[src/rtl/piano_pkg.sv]
// piano_pkg: shared constants for the keyboard-to-buzzer voice allocator.
//   - PS/2 scancodes for the seven white keys A..J
//   - note divisors (100 MHz / f_note) for C4..B4
//   - default divisor width and the per-event action encoding
package piano_pkg;

    localparam int DIV_W_DEF = 22;

    localparam logic [8:0] KEY_A = 9'h01C;
    localparam logic [8:0] KEY_S = 9'h01B;
    localparam logic [8:0] KEY_D = 9'h023;
    localparam logic [8:0] KEY_F = 9'h02B;
    localparam logic [8:0] KEY_G = 9'h034;
    localparam logic [8:0] KEY_H = 9'h033;
    localparam logic [8:0] KEY_J = 9'h03B;

    localparam logic [21:0] DIV_C4 = 22'd381679;
    localparam logic [21:0] DIV_D4 = 22'd340136;
    localparam logic [21:0] DIV_E4 = 22'd303030;
    localparam logic [21:0] DIV_F4 = 22'd286532;
    localparam logic [21:0] DIV_G4 = 22'd255102;
    localparam logic [21:0] DIV_A4 = 22'd227272;
    localparam logic [21:0] DIV_B4 = 22'd202429;

    // What the allocation stage does with the event sitting in S1.
    typedef enum logic [1:0] {
        ACT_NONE,
        ACT_ALLOC,
        ACT_STEAL,
        ACT_FREE
    } act_e;

endpackage

[src/rtl/voice_allocator_note_rom.sv]
// note_rom: combinational scancode -> {mapped, divisor} lookup.
// Ports:
//   code_i     9-bit PS/2 scancode
//   mapped_o   1 = code is one of the seven note keys
//   div_o      note divisor (0 when unmapped)
module note_rom
    import piano_pkg::*;
#(
    parameter int DIV_W = DIV_W_DEF
) (
    input  logic [8:0]       code_i,
    output logic             mapped_o,
    output logic [DIV_W-1:0] div_o
);

    always_comb begin
        mapped_o = 1'b1;
        div_o    = '0;
        case (code_i)
            KEY_A:   div_o = DIV_W'(DIV_C4);
            KEY_S:   div_o = DIV_W'(DIV_D4);
            KEY_D:   div_o = DIV_W'(DIV_E4);
            KEY_F:   div_o = DIV_W'(DIV_F4);
            KEY_G:   div_o = DIV_W'(DIV_G4);
            KEY_H:   div_o = DIV_W'(DIV_A4);
            KEY_J:   div_o = DIV_W'(DIV_B4);
            default: mapped_o = 1'b0;
        endcase
    end

endmodule

[src/rtl/voice_allocator.sv]
// voice_allocator: two-voice scheduler between the PS/2 decoder and the buzzer.
// Press/release events are registered (S1, with note lookup) and then applied
// to the two voices by the allocation stage (S2). Outputs move two cycles
// after key_valid.
// Build option: define VOICE_STEAL_EN to let a press with both voices busy
// replace the oldest voice; otherwise such presses are dropped. overflow_cnt
// counts them in either build.
// Ports:
//   clk, rst        100 MHz clock, async active-high reset
//   enable          0 = mute and free all voices, drop events
//   key_valid       1-cycle event strobe for key_code/key_press
//   key_code        scancode of the event
//   key_press       1 = press, 0 = release
//   note_left/right voice 0/1 divisor (SILENT_DIV when idle)
//   voice_busy      bit i = voice i holds a key
//   overflow_cnt    saturating count of presses that found both voices busy
module voice_allocator
    import piano_pkg::*;
#(
    parameter int               DIV_W      = DIV_W_DEF,
    parameter logic [DIV_W-1:0] SILENT_DIV = '0,
    parameter int               CNT_W      = 8
) (
    input  logic             clk,
    input  logic             rst,
    input  logic             enable,
    input  logic             key_valid,
    input  logic [8:0]       key_code,
    input  logic             key_press,
    output logic [DIV_W-1:0] note_left,
    output logic [DIV_W-1:0] note_right,
    output logic [1:0]       voice_busy,
    output logic [CNT_W-1:0] overflow_cnt
);

    // ---------------- S1: event capture + note lookup ----------------
    logic             rom_mapped;
    logic [DIV_W-1:0] rom_div;

    note_rom #(.DIV_W(DIV_W)) u_rom (
        .code_i   (key_code),
        .mapped_o (rom_mapped),
        .div_o    (rom_div)
    );

    logic             s1_vld_q;
    logic [8:0]       s1_code_q;
    logic             s1_press_q;
    logic             s1_mapped_q;
    logic [DIV_W-1:0] s1_div_q;

    always_ff @(posedge clk or posedge rst) begin
        if (rst) begin
            s1_vld_q    <= 1'b0;
            s1_code_q   <= '0;
            s1_press_q  <= 1'b0;
            s1_mapped_q <= 1'b0;
            s1_div_q    <= '0;
        end else begin
            s1_vld_q <= key_valid & enable;
            if (key_valid & enable) begin
                s1_code_q   <= key_code;
                s1_press_q  <= key_press;
                s1_mapped_q <= rom_mapped;
                s1_div_q    <= rom_div;
            end
        end
    end

    // ---------------- S2: allocation ----------------
    logic [1:0]       busy_q;
    logic [8:0]       code_q [2];
    logic [DIV_W-1:0] note_q [2];
    logic             oldest_q;
    logic [CNT_W-1:0] ovf_q;

    // Codes only match on a busy voice; idle voices keep stale codes.
    logic hit0, hit1;
    assign hit0 = busy_q[0] && (code_q[0] == s1_code_q);
    assign hit1 = busy_q[1] && (code_q[1] == s1_code_q);

    act_e act;
    logic tgt;
    logic ovf_inc;

    always_comb begin
        act     = ACT_NONE;
        tgt     = 1'b0;
        ovf_inc = 1'b0;
        if (s1_vld_q) begin
            if (s1_press_q) begin
                // Repeats of a held key and unmapped keys never reach a voice.
                if (s1_mapped_q && !(hit0 || hit1)) begin
                    if (!busy_q[0]) begin
                        act = ACT_ALLOC;
                        tgt = 1'b0;
                    end else if (!busy_q[1]) begin
                        act = ACT_ALLOC;
                        tgt = 1'b1;
                    end else begin
                        ovf_inc = 1'b1;
`ifdef VOICE_STEAL_EN
                        act = ACT_STEAL;
                        tgt = oldest_q;
`endif
                    end
                end
            end else if (hit0) begin
                act = ACT_FREE;
                tgt = 1'b0;
            end else if (hit1) begin
                act = ACT_FREE;
                tgt = 1'b1;
            end
        end
    end

    always_ff @(posedge clk or posedge rst) begin
        if (rst) begin
            busy_q    <= '0;
            code_q[0] <= '0;
            code_q[1] <= '0;
            note_q[0] <= SILENT_DIV;
            note_q[1] <= SILENT_DIV;
            oldest_q  <= 1'b0;
            ovf_q     <= '0;
        end else if (!enable) begin
            // Mute: free everything; the overflow count is kept.
            busy_q    <= '0;
            code_q[0] <= '0;
            code_q[1] <= '0;
            note_q[0] <= SILENT_DIV;
            note_q[1] <= SILENT_DIV;
            oldest_q  <= 1'b0;
        end else begin
            case (act)
                ACT_ALLOC: begin
                    busy_q[tgt] <= 1'b1;
                    code_q[tgt] <= s1_code_q;
                    note_q[tgt] <= s1_div_q;
                    oldest_q    <= busy_q[~tgt] ? ~tgt : tgt;
                end
                ACT_STEAL: begin
                    code_q[tgt] <= s1_code_q;
                    note_q[tgt] <= s1_div_q;
                    oldest_q    <= ~oldest_q;
                end
                ACT_FREE: begin
                    busy_q[tgt] <= 1'b0;
                    note_q[tgt] <= SILENT_DIV;
                    if (busy_q[~tgt]) oldest_q <= ~tgt;
                end
                default: ;
            endcase
            if (ovf_inc && (ovf_q != {CNT_W{1'b1}})) ovf_q <= ovf_q + 1'b1;
        end
    end

    assign note_left    = note_q[0];
    assign note_right   = note_q[1];
    assign voice_busy   = busy_q;
    assign overflow_cnt = ovf_q;

endmodule

[config.mk]
export PLATFORM = ihp-sg13g2
export DESIGN_NAME = voice_allocator
export DESIGN_NICKNAME = d
export VERILOG_FILES = /design/src/rtl/piano_pkg.sv /design/src/rtl/voice_allocator_note_rom.sv /design/src/rtl/voice_allocator.sv
export SDC_FILE = /design/constraint.sdc
export NUM_CORES = 1
export LEC_CHECK = 0
export ABC_CLOCK_PERIOD_IN_PS = 3300
export BUFFER_PORTS_ARGS = -buffer_cell sg13g2_buf_2
export CAP_MARGIN = 20
export CELL_PAD_IN_SITES_DETAIL_PLACEMENT = 0
export CELL_PAD_IN_SITES_GLOBAL_PLACEMENT = 1
export CORE_MARGIN = 22
export CORE_UTILIZATION = 50
export DETAILED_ROUTE_END_ITERATION = 8
export PLACE_DENSITY = 0.85
export SLEW_MARGIN = 5
export SYNTH_ARGS = -nofsm -noshare
export SYNTH_HDL_FRONTEND = slang
export SYNTH_SLANG_ARGS = --single-unit
[constraint.sdc]
create_clock -name clk -period 3.3 [get_ports clk]
set_input_delay 0.33 -clock clk [delete_from_list [all_inputs] [get_ports clk]]
set_output_delay 0.33 -clock clk [all_outputs]
set_load 0.03 [all_outputs]
Word level (Yosys, flattened, before mapping) --
Cells that the tools add are included.
Word-level totals: register bits 106, input port bits 14, output and inout port bits 54, logic and storage cells 85
Cells by class: $add $sub $neg 1, magnitude comparators 4, equal/unequal tests 16, mux-type cells 35, bitwise logic cells 7, reductions and logical operators 11
Operators by type and width (number):
- $pmux 19 s7 | 1
- $pmux 44 s2 | 1
- $eq 9x6->1 const B | 5
- $and 44x44->44 | 1
- $bwmux 44 | 1
- $mux 44 | 1
- $not 44->44 | 1
- $mux 18 | 2
- $demux 22 s1 | 1
- $mux 22 | 1
- $bwmux 18 | 1
- $eq 9x5->1 const B | 2
- $eq 9x9->1 | 2
- $mux 1 | 17
- $mux 2 | 5
- $demux 9 s1 | 1
- $mux 9 | 1
- $add 8x1->8 const B | 1
- $ne 8x8->1 const B | 1
- $reduce_or 7->1 | 1
- $logic_and 1x1->1 | 6
- $eq 2x2->1 const B | 2
- $pmux 2 s2 | 1
- $ne 3x1->1 const B | 1
- 17 further kinds | 17

Longest topological paths before layout --
Gate-level depths: netlist of run 1.
word-level depth 17, mapped depth 10, mapped depth without buffers 6

By module --
A second synthesis of run 1 with hierarchy kept.
Unflattened totals: cell total of the unflattened synthesis 482, area, all modules 8959.4 um^2
By module, submodules not included:
- voice_allocator | instances 1, cells an instance 409, area an instance 8215.6 um^2, sequential area each 5192.8 um^2
- note_rom | instances 1, cells an instance 73, area an instance 743.8 um^2, sequential area each 0.0 um^2

Worst setup path after synthesis of run 1 --
No wires, ideal clock.
path kind register to register, from reg s1_code_q[6], to reg note_q (netlist bit note_left[10]), library setup time 0.126 ns, arrival 1.219 ns, required time 3.174 ns, setup slack 1.955 ns, cell stages (with the launch flop) 11, buffers on the path 4, period minus slack after synthesis 1.345 ns, cell sequence dfrbpq_1 -> xor2_1 -> nor4_1 -> and4_1 -> buf_8 -> or4_2 -> buf_8 -> nand3_1 -> buf_4 -> buf_8 -> o21ai_1
On the way: cells in the longest elaborated chain, start to end 17, elaborated cells between the ends (all ways) 33, those cells by class order compare (2); eq/ne (6); mux (15); bitwise (3); reduce/logical (7)
RTL lines:
- start, declared | RTL line voice_allocator.sv:47 | logic [8:0] s1_code_q;
- start signal, assigned | RTL line voice_allocator.sv:62 | s1_code_q <= key_code;
- $eq 9x9->1, on equally long branches | RTL line voice_allocator.sv:79, voice_allocator.sv:80
- $logic_and 1x1->1, on equally long branches | RTL line voice_allocator.sv:79, voice_allocator.sv:80
- $logic_or 1x1->1 | RTL line voice_allocator.sv:93 | if (s1_mapped_q && !(hit0 || hit1)) begin
- $logic_not 1->1 | RTL line voice_allocator.sv:93
- $logic_and 1x1->1 | RTL line voice_allocator.sv:93
- $mux 1 | RTL line voice_allocator.sv:93
- $mux 1 | RTL line voice_allocator.sv:91 | if (s1_press_q) begin
- $mux 1 | RTL line voice_allocator.sv:90 | if (s1_vld_q) begin
- $not 1->2 (implied by the code) | RTL line voice_allocator.sv:140, voice_allocator.sv:145, voice_allocator.sv:150
- $ge 2x2->1 (implied by the code) or $lt 2x1->1 (tied branches) | RTL line voice_allocator.sv:140, voice_allocator.sv:145, voice_allocator.sv:150
- $logic_and 1x1->1 (implied by the code) | RTL line voice_allocator.sv:140, voice_allocator.sv:145, voice_allocator.sv:150
- $mux 22 (implied by the code) | RTL line voice_allocator.sv:140, voice_allocator.sv:145, voice_allocator.sv:150
- $demux 22 s1 | RTL line voice_allocator.sv:140, voice_allocator.sv:145, voice_allocator.sv:150
- $not 44->44 (no source line)
- $and 44x44->44 (no source line)
- $pmux 44 s2 | RTL line voice_allocator.sv:136 | case (act)
- $mux 44 | RTL line voice_allocator.sv:127 | end else if (!enable) begin
- end signal, assigned by index | RTL line voice_allocator.sv:140 | note_q[tgt] <= s1_div_q;
- end signal, assigned by index | RTL line voice_allocator.sv:145 | note_q[tgt] <= s1_div_q;
- end, declared | RTL line voice_allocator.sv:73 | logic [DIV_W-1:0] note_q [2];
Parallel ways exist; a longest one is shown, timed or not. A chain may end at the register's enable or synchronous reset.

Final worst setup path of run 1 --
from reg s1_code_q[2], to reg note_q (netlist bit note_left[4])
The elaborated chain is that of the path after synthesis.

==> results.py, run 1 <==
metrics = {
    "sta": {
        "final_max_slew_viol_count": 0,
        "setup_viol": 0,
        "fin_crit_ns": 1.86,
        "timing.hold.ws_ns": 0.188,
        "drv_fanout": 1,
        "rsz0062_at_grt": "false",
        "clock-skew-final_ns": 0.00271,
        "fin_ws_ns": 1.44,
        "hold_viol_final": 0,
        "finalCritPeriodShare_pct": 56.3,
        "setup_tns_ns": 0,
        "max_freq_mhz": 538,
        "relSlewSlack_pct": 86.4,
        "worst_pin_slew_ns": 0.341,
    },
    "synthesis": {
        "yosysTopAreaCell": "dfrbpq_1",
        "synth-xor-area-share_pct": 4.62,
        "synth_comb_area_leader": "simple AND/OR/NAND/NOR gates",
        "syn-num-nets": 447,
        "synth_compound_area_share_pct": 9.73,
        "ys_warn_count": 1,
        "syn_inst": 433,
        "synth_seq_cells": 100,
        "avgSynthCellArea_um2": 18.9,
        "synth_area_um2": 8180,
        "synth_area_leaders": "dfrbpq_1 60%, o21ai_1 4.8%, mux2_1 3.8%",
        "synthMuxAreaShare_pct": 3.77,
        "synth_top_area_share_pct": 59.9,
        "synthDistinctLibCells": 31,
        "synth_simple_gate_area_share_pct": 16.0,
        "seq_area_frac_synth_pct": 59.9,
    },
    "placement": {
        "placed_cells": 517,
        "dpl_worst_slack_ns": 1.43,
        "portBuffers": 67,
        "gp_congestion": 0.502,
        "hpwl_mm": 11.2,
        "placed_area_um2": 8820,
    },
    "clock_network": {
        "cts_tree": "built",
        "clockBufferDepth": 2,
        "clock_sinks": 100,
        "cts_setup_buffers": 0,
        "clkTransAtPathRegs_ns": 0.04,
        "cts_buffers": 17,
        "hold_buffers": 0,
        "clockRootBuffer": "buf_4",
        "insertion_delay_ns": 0.33,
        "ctsResizeCount": 0,
        "htree_num_levels": 4,
    },
    "worst_setup_path": {
        "crit_path_end_kind": "flop",
        "r2r_cells": 7,
        "setup.worst_path.class": "flop to flop",
        "crit_path_max_fanout": 8,
        "cp-start-kind": "flop",
        "r2r_slack_ns": 1.44,
        "startpoint": "s1_code_q[2]",
        "regToRegStartpoint": "s1_code_q[2]",
        "slowest_stage": "nand3_1",
        "path_cells": "xor2_1 -> nor4_1 -> and4_1 -> or4_2 -> nand3_1 -> buf_1 -> o21ai_1",
        "slowest_delay_ns": 0.31,
        "critical_path_required_ns": 3.50,
        "crit_end": "note_left[4]",
        "crit_arrival_ns": 2.05,
        "worstReg2RegEnd": "note_left[4]",
    },
    "detailed_routing": {
        "wl_per_cell_um": 26.3,
        "firstDrtPassIters": 4,
        "drt_iter0_markers": 184,
        "drc": 0,
        "wirelength_mm": 14.4,
        "viasPerCell": 6.03,
        "drtAntennaViolNets": 0,
        "via_count": 3295,
    },
    "floorplanning": {
        "dieArea_um2": 29500,
        "die_height_um": 172,
        "coreArea_um2": 15900,
        "placementRows": 33,
        "die_x_um": 172,
        "initial_core_util_pct": 51.3,
        "io_pins": 68,
        "well_tap_count": 0,
    },
    "global_route": {
        "gr-total-overflow": 0,
        "grt_pass1_vias": 3516,
        "grtUsageTotal_pct": 6.71,
        "grt_first_pass_wirelength_mm": 22.4,
        "antenna_found_initial": 0,
        "grt_max_degree": 17,
    },
    "finish": {
        "syn_to_final_growth_pct": 13.4,
        "final_common_cell": "dfrbpq_1",
        "nNetsFinal": 550,
        "drive_above_1_share_pct": 15.9,
        "mostFrequentLayoutCells": "100 x dfrbpq_1, 67 x buf_2, 52 x inv_1, 43 x o21ai_1, 42 x buf_1",
        "antennaDiodeCount": 0,
        "n_fill_cell": 841,
        "instances_no_fill": 546,
        "seqCellArea_um2": 4900,
        "post-route-cell-area_um2": 9280,
        "multi_input_area_um2": 2790,
    },
    "pwr": {
        "peakVddDrop_mv": 3.52,
        "power_density_nw_per_um2": 268,
        "power_leakage_nw": 465,
    },
    "outcome": {
        "status": "finished, violations left",
        "violations": "fanout limit",
    },
    "worst_hold_path": {
        "hold_class": "input port to flop",
    },
    "run": {
        "maxCapViolCount": 0,
    },
}
[critical path: cells and delay by family, from the launching register on]
family,cells,cell delay [ns]
flip-flops,1,0.23
buffers and inverters,1,0.23
AO/OA/AOI/OAI,1,0.13
AND/OR/NAND/NOR,4,1.01
XOR/XNOR,1,0.12
[state kept, by name, indices dropped and copies added, names as in the netlist]
signal	flops
s1_div_q	16
s1_vld_q	1
note_left	22
s1_mapped_q	1
code_q	18
s1_code_q	9
s1_press_q	1
note_right	22
voice_busy	2
overflow_cnt	8
[cell usage after synthesis]
master,count
dfrbpq_1,100
o21ai_1,43
inv_1,40
nand2_1,40
a22oi_1,23
nor2b_1,22
mux2_1,17
nand3_1,17
buf_1,14
xor2_1,14
and2_1,12
xnor2_1,12
nor2_1,11
nor3_1,11
a21oi_1,10
nor4_1,7
and3_1,5
buf_2,5
a21o_1,4
buf_8,4
nand2b_1,4
nand4_1,4
nand3b_1,3
buf_4,2
or2_1,2
or4_1,2
a221oi_1,1
and4_1,1
nor3_2,1
nor4_2,1
or4_2,1
[kinds of logic after synthesis]
group | after synthesis
AO/OA/AOI/OAI | 81
XOR/XNOR | 26
buffers and inverters | 65
flip-flops | 100
multiplexers | 17
AND/OR/NAND/NOR | 144
[cell type report]
type                            instances  share of cell area, %
Sequential cell                       100                   52.8
Multi-Input combinational cell        268                   30.1
Timing Repair Buffer                  109                   9.84
Clock buffer                           17                   4.23
Inverter                               40                   2.35
Clock inverter                         12                  0.704
[where the power goes]
part	internal (W)	switching, W
Clock	0.000377	0.000297
Sequential	0.00167	0.0000266
Combinational	0.0000487	0.0000655
[per-layer routing]
metal   track usage [%]  wire length, um  share of wire [%]  up-vias
Metal1                -                -                  -     1760
Metal2             15.8             7250                 50     1476
Metal3             11.5             6870                 48       59
Metal4           0.0946              263                1.8        0
Metal5                0                0                  0        -
[through the flow]
| stage | utilization [%] | total power, W |
|---|---|---|
| floorplan | - | 0.00180 |
| global placement | 55.4 | 0.00183 |
| detailed placement | 55.4 | 0.00183 |
| CTS | 58.2 | 0.00251 |
| global route | 58.2 | 0.00256 |
| finish | 58.2 | 0.00249 |
[worst min-delay path by stage]
stage,startpoint,endpoint,slack (ns),cells after the start
floorplan,s1_div_q[12],note_left[12],0.27,2
global placement,note_left[20],note_left[20],0.26,2
detailed placement,note_left[20],note_left[20],0.27,2
CTS,key_press,s1_press_q,0.17,2
global route,key_press,s1_press_q,0.17,2
finish,key_press,s1_press_q,0.19,2
No activity file was read; power rests on OpenSTA's default activity.
==> run 2: changes to the inputs <==
ABC_AREA = 1   (was unset)
ABC_CLOCK_PERIOD_IN_PS = 1700   (was 3300)
CORE_UTILIZATION = 42   (was 50)
PLACE_DENSITY = 0.77   (was 0.85)
clock period = 1.7 ns   (was 3.3 ns; I/O delays follow)
==> run 2 against run 1 <==
  * The flow still finishes with violations (fanout limit)
  * Combinational power rose by 130%
  * Via count rose by 38%
  * Synthesized area rose by 17%
  * Wire length rose by 37%
  * Die area rose by 29%
  * Largest power group unchanged
  * Count of clock-buffer cells in the layout did not move
  * Critical path type unchanged
  * Fmax rose by 15%
==> results.py, run 2 <==
metrics = {
    "finish": {
        "nNetsFinal": 791,
        "post-route-cell-area_um2": 11300,
        "syn_to_final_growth_pct": 18.3,
        "final_common_cell": "nand2_1",
        "antennaDiodeCount": 0,
        "n_fill_cell": 1333,
        "instances_no_fill": 787,
        "drive_above_1_share_pct": 21.2,
        "mostFrequentLayoutCells": "168 x nand2_1, 94 x dfrbpq_1, 82 x buf_2, 64 x inv_1",
    },
    "placement": {
        "placed_area_um2": 10400,
        "gp_congestion": 0.527,
        "placed_cells": 751,
        "portBuffers": 67,
        "hpwl_mm": 15.9,
        "dpl_worst_slack_ns": -0.0399,
    },
    "clock_network": {
        "clock_sinks": 100,
        "cts_tree": "built",
        "clockRootBuffer": "buf_8",
        "htree_num_levels": 4,
        "clkTransAtPathRegs_ns": 0.03,
        "cts_buffers": 17,
        "insertion_delay_ns": 0.30,
        "clockBufferDepth": 2,
    },
    "global_route": {
        "gr-total-overflow": 0,
        "grt_first_pass_wirelength_mm": 31.3,
        "grt_pass1_vias": 4672,
        "grt_max_degree": 17,
        "grtUsageTotal_pct": 7.06,
        "antenna_found_initial": 0,
    },
    "worst_setup_path": {
        "critical_path_required_ns": 1.88,
        "setup.worst_path.class": "flop to flop",
        "cp-start-kind": "flop",
        "crit_arrival_ns": 1.80,
        "crit_path_max_fanout": 8,
        "crit_path_end_kind": "flop",
    },
    "sta": {
        "drv_fanout": 1,
        "timing.hold.ws_ns": 0.0623,
        "relSlewSlack_pct": 89.6,
        "rsz0062_at_grt": "true",
        "fin_crit_ns": 1.61,
        "fin_ws_ns": 0.0884,
        "hold_viol_final": 0,
        "final_max_slew_viol_count": 0,
        "clock-skew-final_ns": 0.00646,
        "finalCritPeriodShare_pct": 94.8,
        "worst_pin_slew_ns": 0.261,
        "max_freq_mhz": 621,
        "setup_viol": 0,
    },
    "outcome": {
        "status": "finished, violations left",
        "violations": "fanout limit",
    },
    "floorplanning": {
        "die_x_um": 195,
        "dieArea_um2": 38100,
        "io_pins": 68,
        "initial_core_util_pct": 43.1,
        "placementRows": 39,
        "well_tap_count": 0,
        "die_height_um": 195,
        "coreArea_um2": 22200,
    },
    "detailed_routing": {
        "via_count": 4544,
        "drt_iter0_markers": 203,
        "drc": 0,
        "firstDrtPassIters": 4,
        "viasPerCell": 5.77,
        "metal4_length_um": 425,
        "wl_per_cell_um": 25.0,
        "wirelength_mm": 19.7,
        "drt-metal2-wl_mm": 10.7,
        "metal3_length_mm": 8.56,
        "drtAntennaViolNets": 0,
    },
    "synthesis": {
        "ys.flop_type": "dfrbpq_1",
        "synth-xor-area-share_pct": 3.03,
        "synth_common_cells": "169 x nand2_1, 100 x dfrbpq_1, 57 x o21ai_1",
        "yosysTopAreaCell": "dfrbpq_1",
        "syn-num-nets": 652,
        "yosysMostFrequentCell": "nand2_1",
        "avgSynthCellArea_um2": 15.0,
        "synthDistinctLibCells": 30,
        "synth_simple_gate_area_share_pct": 28.5,
        "synth_top_area_share_pct": 51.1,
        "syn_inst": 638,
        "synth_compound_area_share_pct": 9.53,
        "synth_seq_cells": 100,
        "seq_area_frac_synth_pct": 51.1,
        "synthMuxAreaShare_pct": 0.189,
        "synth_area_um2": 9590,
        "ys_warn_count": 1,
        "synth_area_leaders": "dfrbpq_1 51%, nand2_1 13%, o21ai_1 5.4%",
        "synth_comb_area_leader": "simple AND/OR/NAND/NOR gates",
    },
    "pwr": {
        "p_total_w": 0.00566,
        "peakVddDrop_mv": 5.62,
        "power_leakage_nw": 735,
        "power_density_nw_per_um2": 499,
    },
    "run": {
        "maxCapViolCount": 0,
    },
    "worst_hold_path": {
        "hold_class": "input port to flop",
    },
}
==> run 2: changes by cell type after synthesis, moves of 6 or more <==
cell / previous run / this run
a21oi_1: 10 / 21
a22oi_1: 23 / 14
and2_1: 12 / 0
buf_1: 14 / 8
inv_1: 40 / 55
mux2_1: 17 / 1
nand2_1: 40 / 169
nand2_2: 0 / 34
nand3_1: 17 / 36
nor2_1: 11 / 50
nor2_2: 0 / 7
o21ai_1: 43 / 57
xor2_1: 14 / 3
==> run 2: power by group <==
part           switching [W]  total [W]  internal [W]
sequential         0.0000328    0.00326       0.00323
combinational       0.000170   0.000259     0.0000890
clock               0.000711    0.00214       0.00143
==> run 2: cell type report <==
type / instances / area (um^2) / share of cell area (%)
Timing Repair Buffer: 148 / 1320 / 11.6
Sequential cell: 100 / 4910 / 43.3
Inverter: 59 / 345 / 3.04
Multi-Input combinational cell: 451 / 3960 / 34.9
Clock buffer: 17 / 749 / 6.61
Clock inverter: 12 / 65.3 / 0.576
==> run 2: path summary, 6_finish.rpt <==
kind | startpoint | slack, ns | cells after the start | endpoint
worst max register to register | s1_code_q[0] | 0.09 | 13 | note_right[8]
worst min register to register | note_left[20] | 0.27 | 2 | note_left[20]
worst min-delay path | key_code[6] | 0.06 | 3 | s1_code_q[6]
max in group asynchronous | rst | 0.98 | 4 | note_right[12]
worst max-delay path | s1_code_q[0] | 0.09 | 13 | note_right[8]
min in group asynchronous | rst | 0.15 | 2 | note_left[10]
==> run 2: logic make-up after synthesis <==
family / after synthesis
XOR/XNOR: 20
flip-flops: 100
AO/OA/AOI/OAI: 96
multiplexers: 1
AND/OR/NAND/NOR: 334
buffers and inverters: 87
==> run 2: what timing repair did <==
action | 4_1_cts | 5_1_grt
setup endpoints to repair | 7 | 39
endpoints found under the hold margin | 0 | 0
gates cloned | 0 | 0
resized for setup | 0 | 19
pin swaps | 0 | 4
hold buffers | 0 | 0
setup buffers | 2 | 5
==> run 2: critical path: stages, from the launching register on <==
cell,delay (ns)
dfrbpq_1,0.24
nand2_1,0.09
o21ai_1,0.08
nor2_1,0.09
nand3_1,0.12
nor2b_1,0.08
nand3_1,0.12
nand2_2,0.10
buf_2,0.15
buf_1,0.12
nand3_1,0.14
nand2_1,0.07
nand2_1,0.05
nand2_1,0.04
==> run 2: per-layer routing <==
metal / part of all wire (%) / vias up / GRT usage [%]
Metal4: 2.2 / 0 / 0.116
Metal2: 54 / 2058 / 18.0
Metal5: 0 / - / 0
Metal3: 44 / 77 / 10.9
Metal1: - / 2409 / -
==> run 2: stage by stage <==
stage	setup TNS (ns)	util, %
2_1_floorplan	0	-
3_5_place_dp	-0.0928	46.9
6_report	0	51.1
4_1_cts	0	50.6
5_1_grt	-0.0197	51.1
3_3_place_gp	-0.0967	46.9
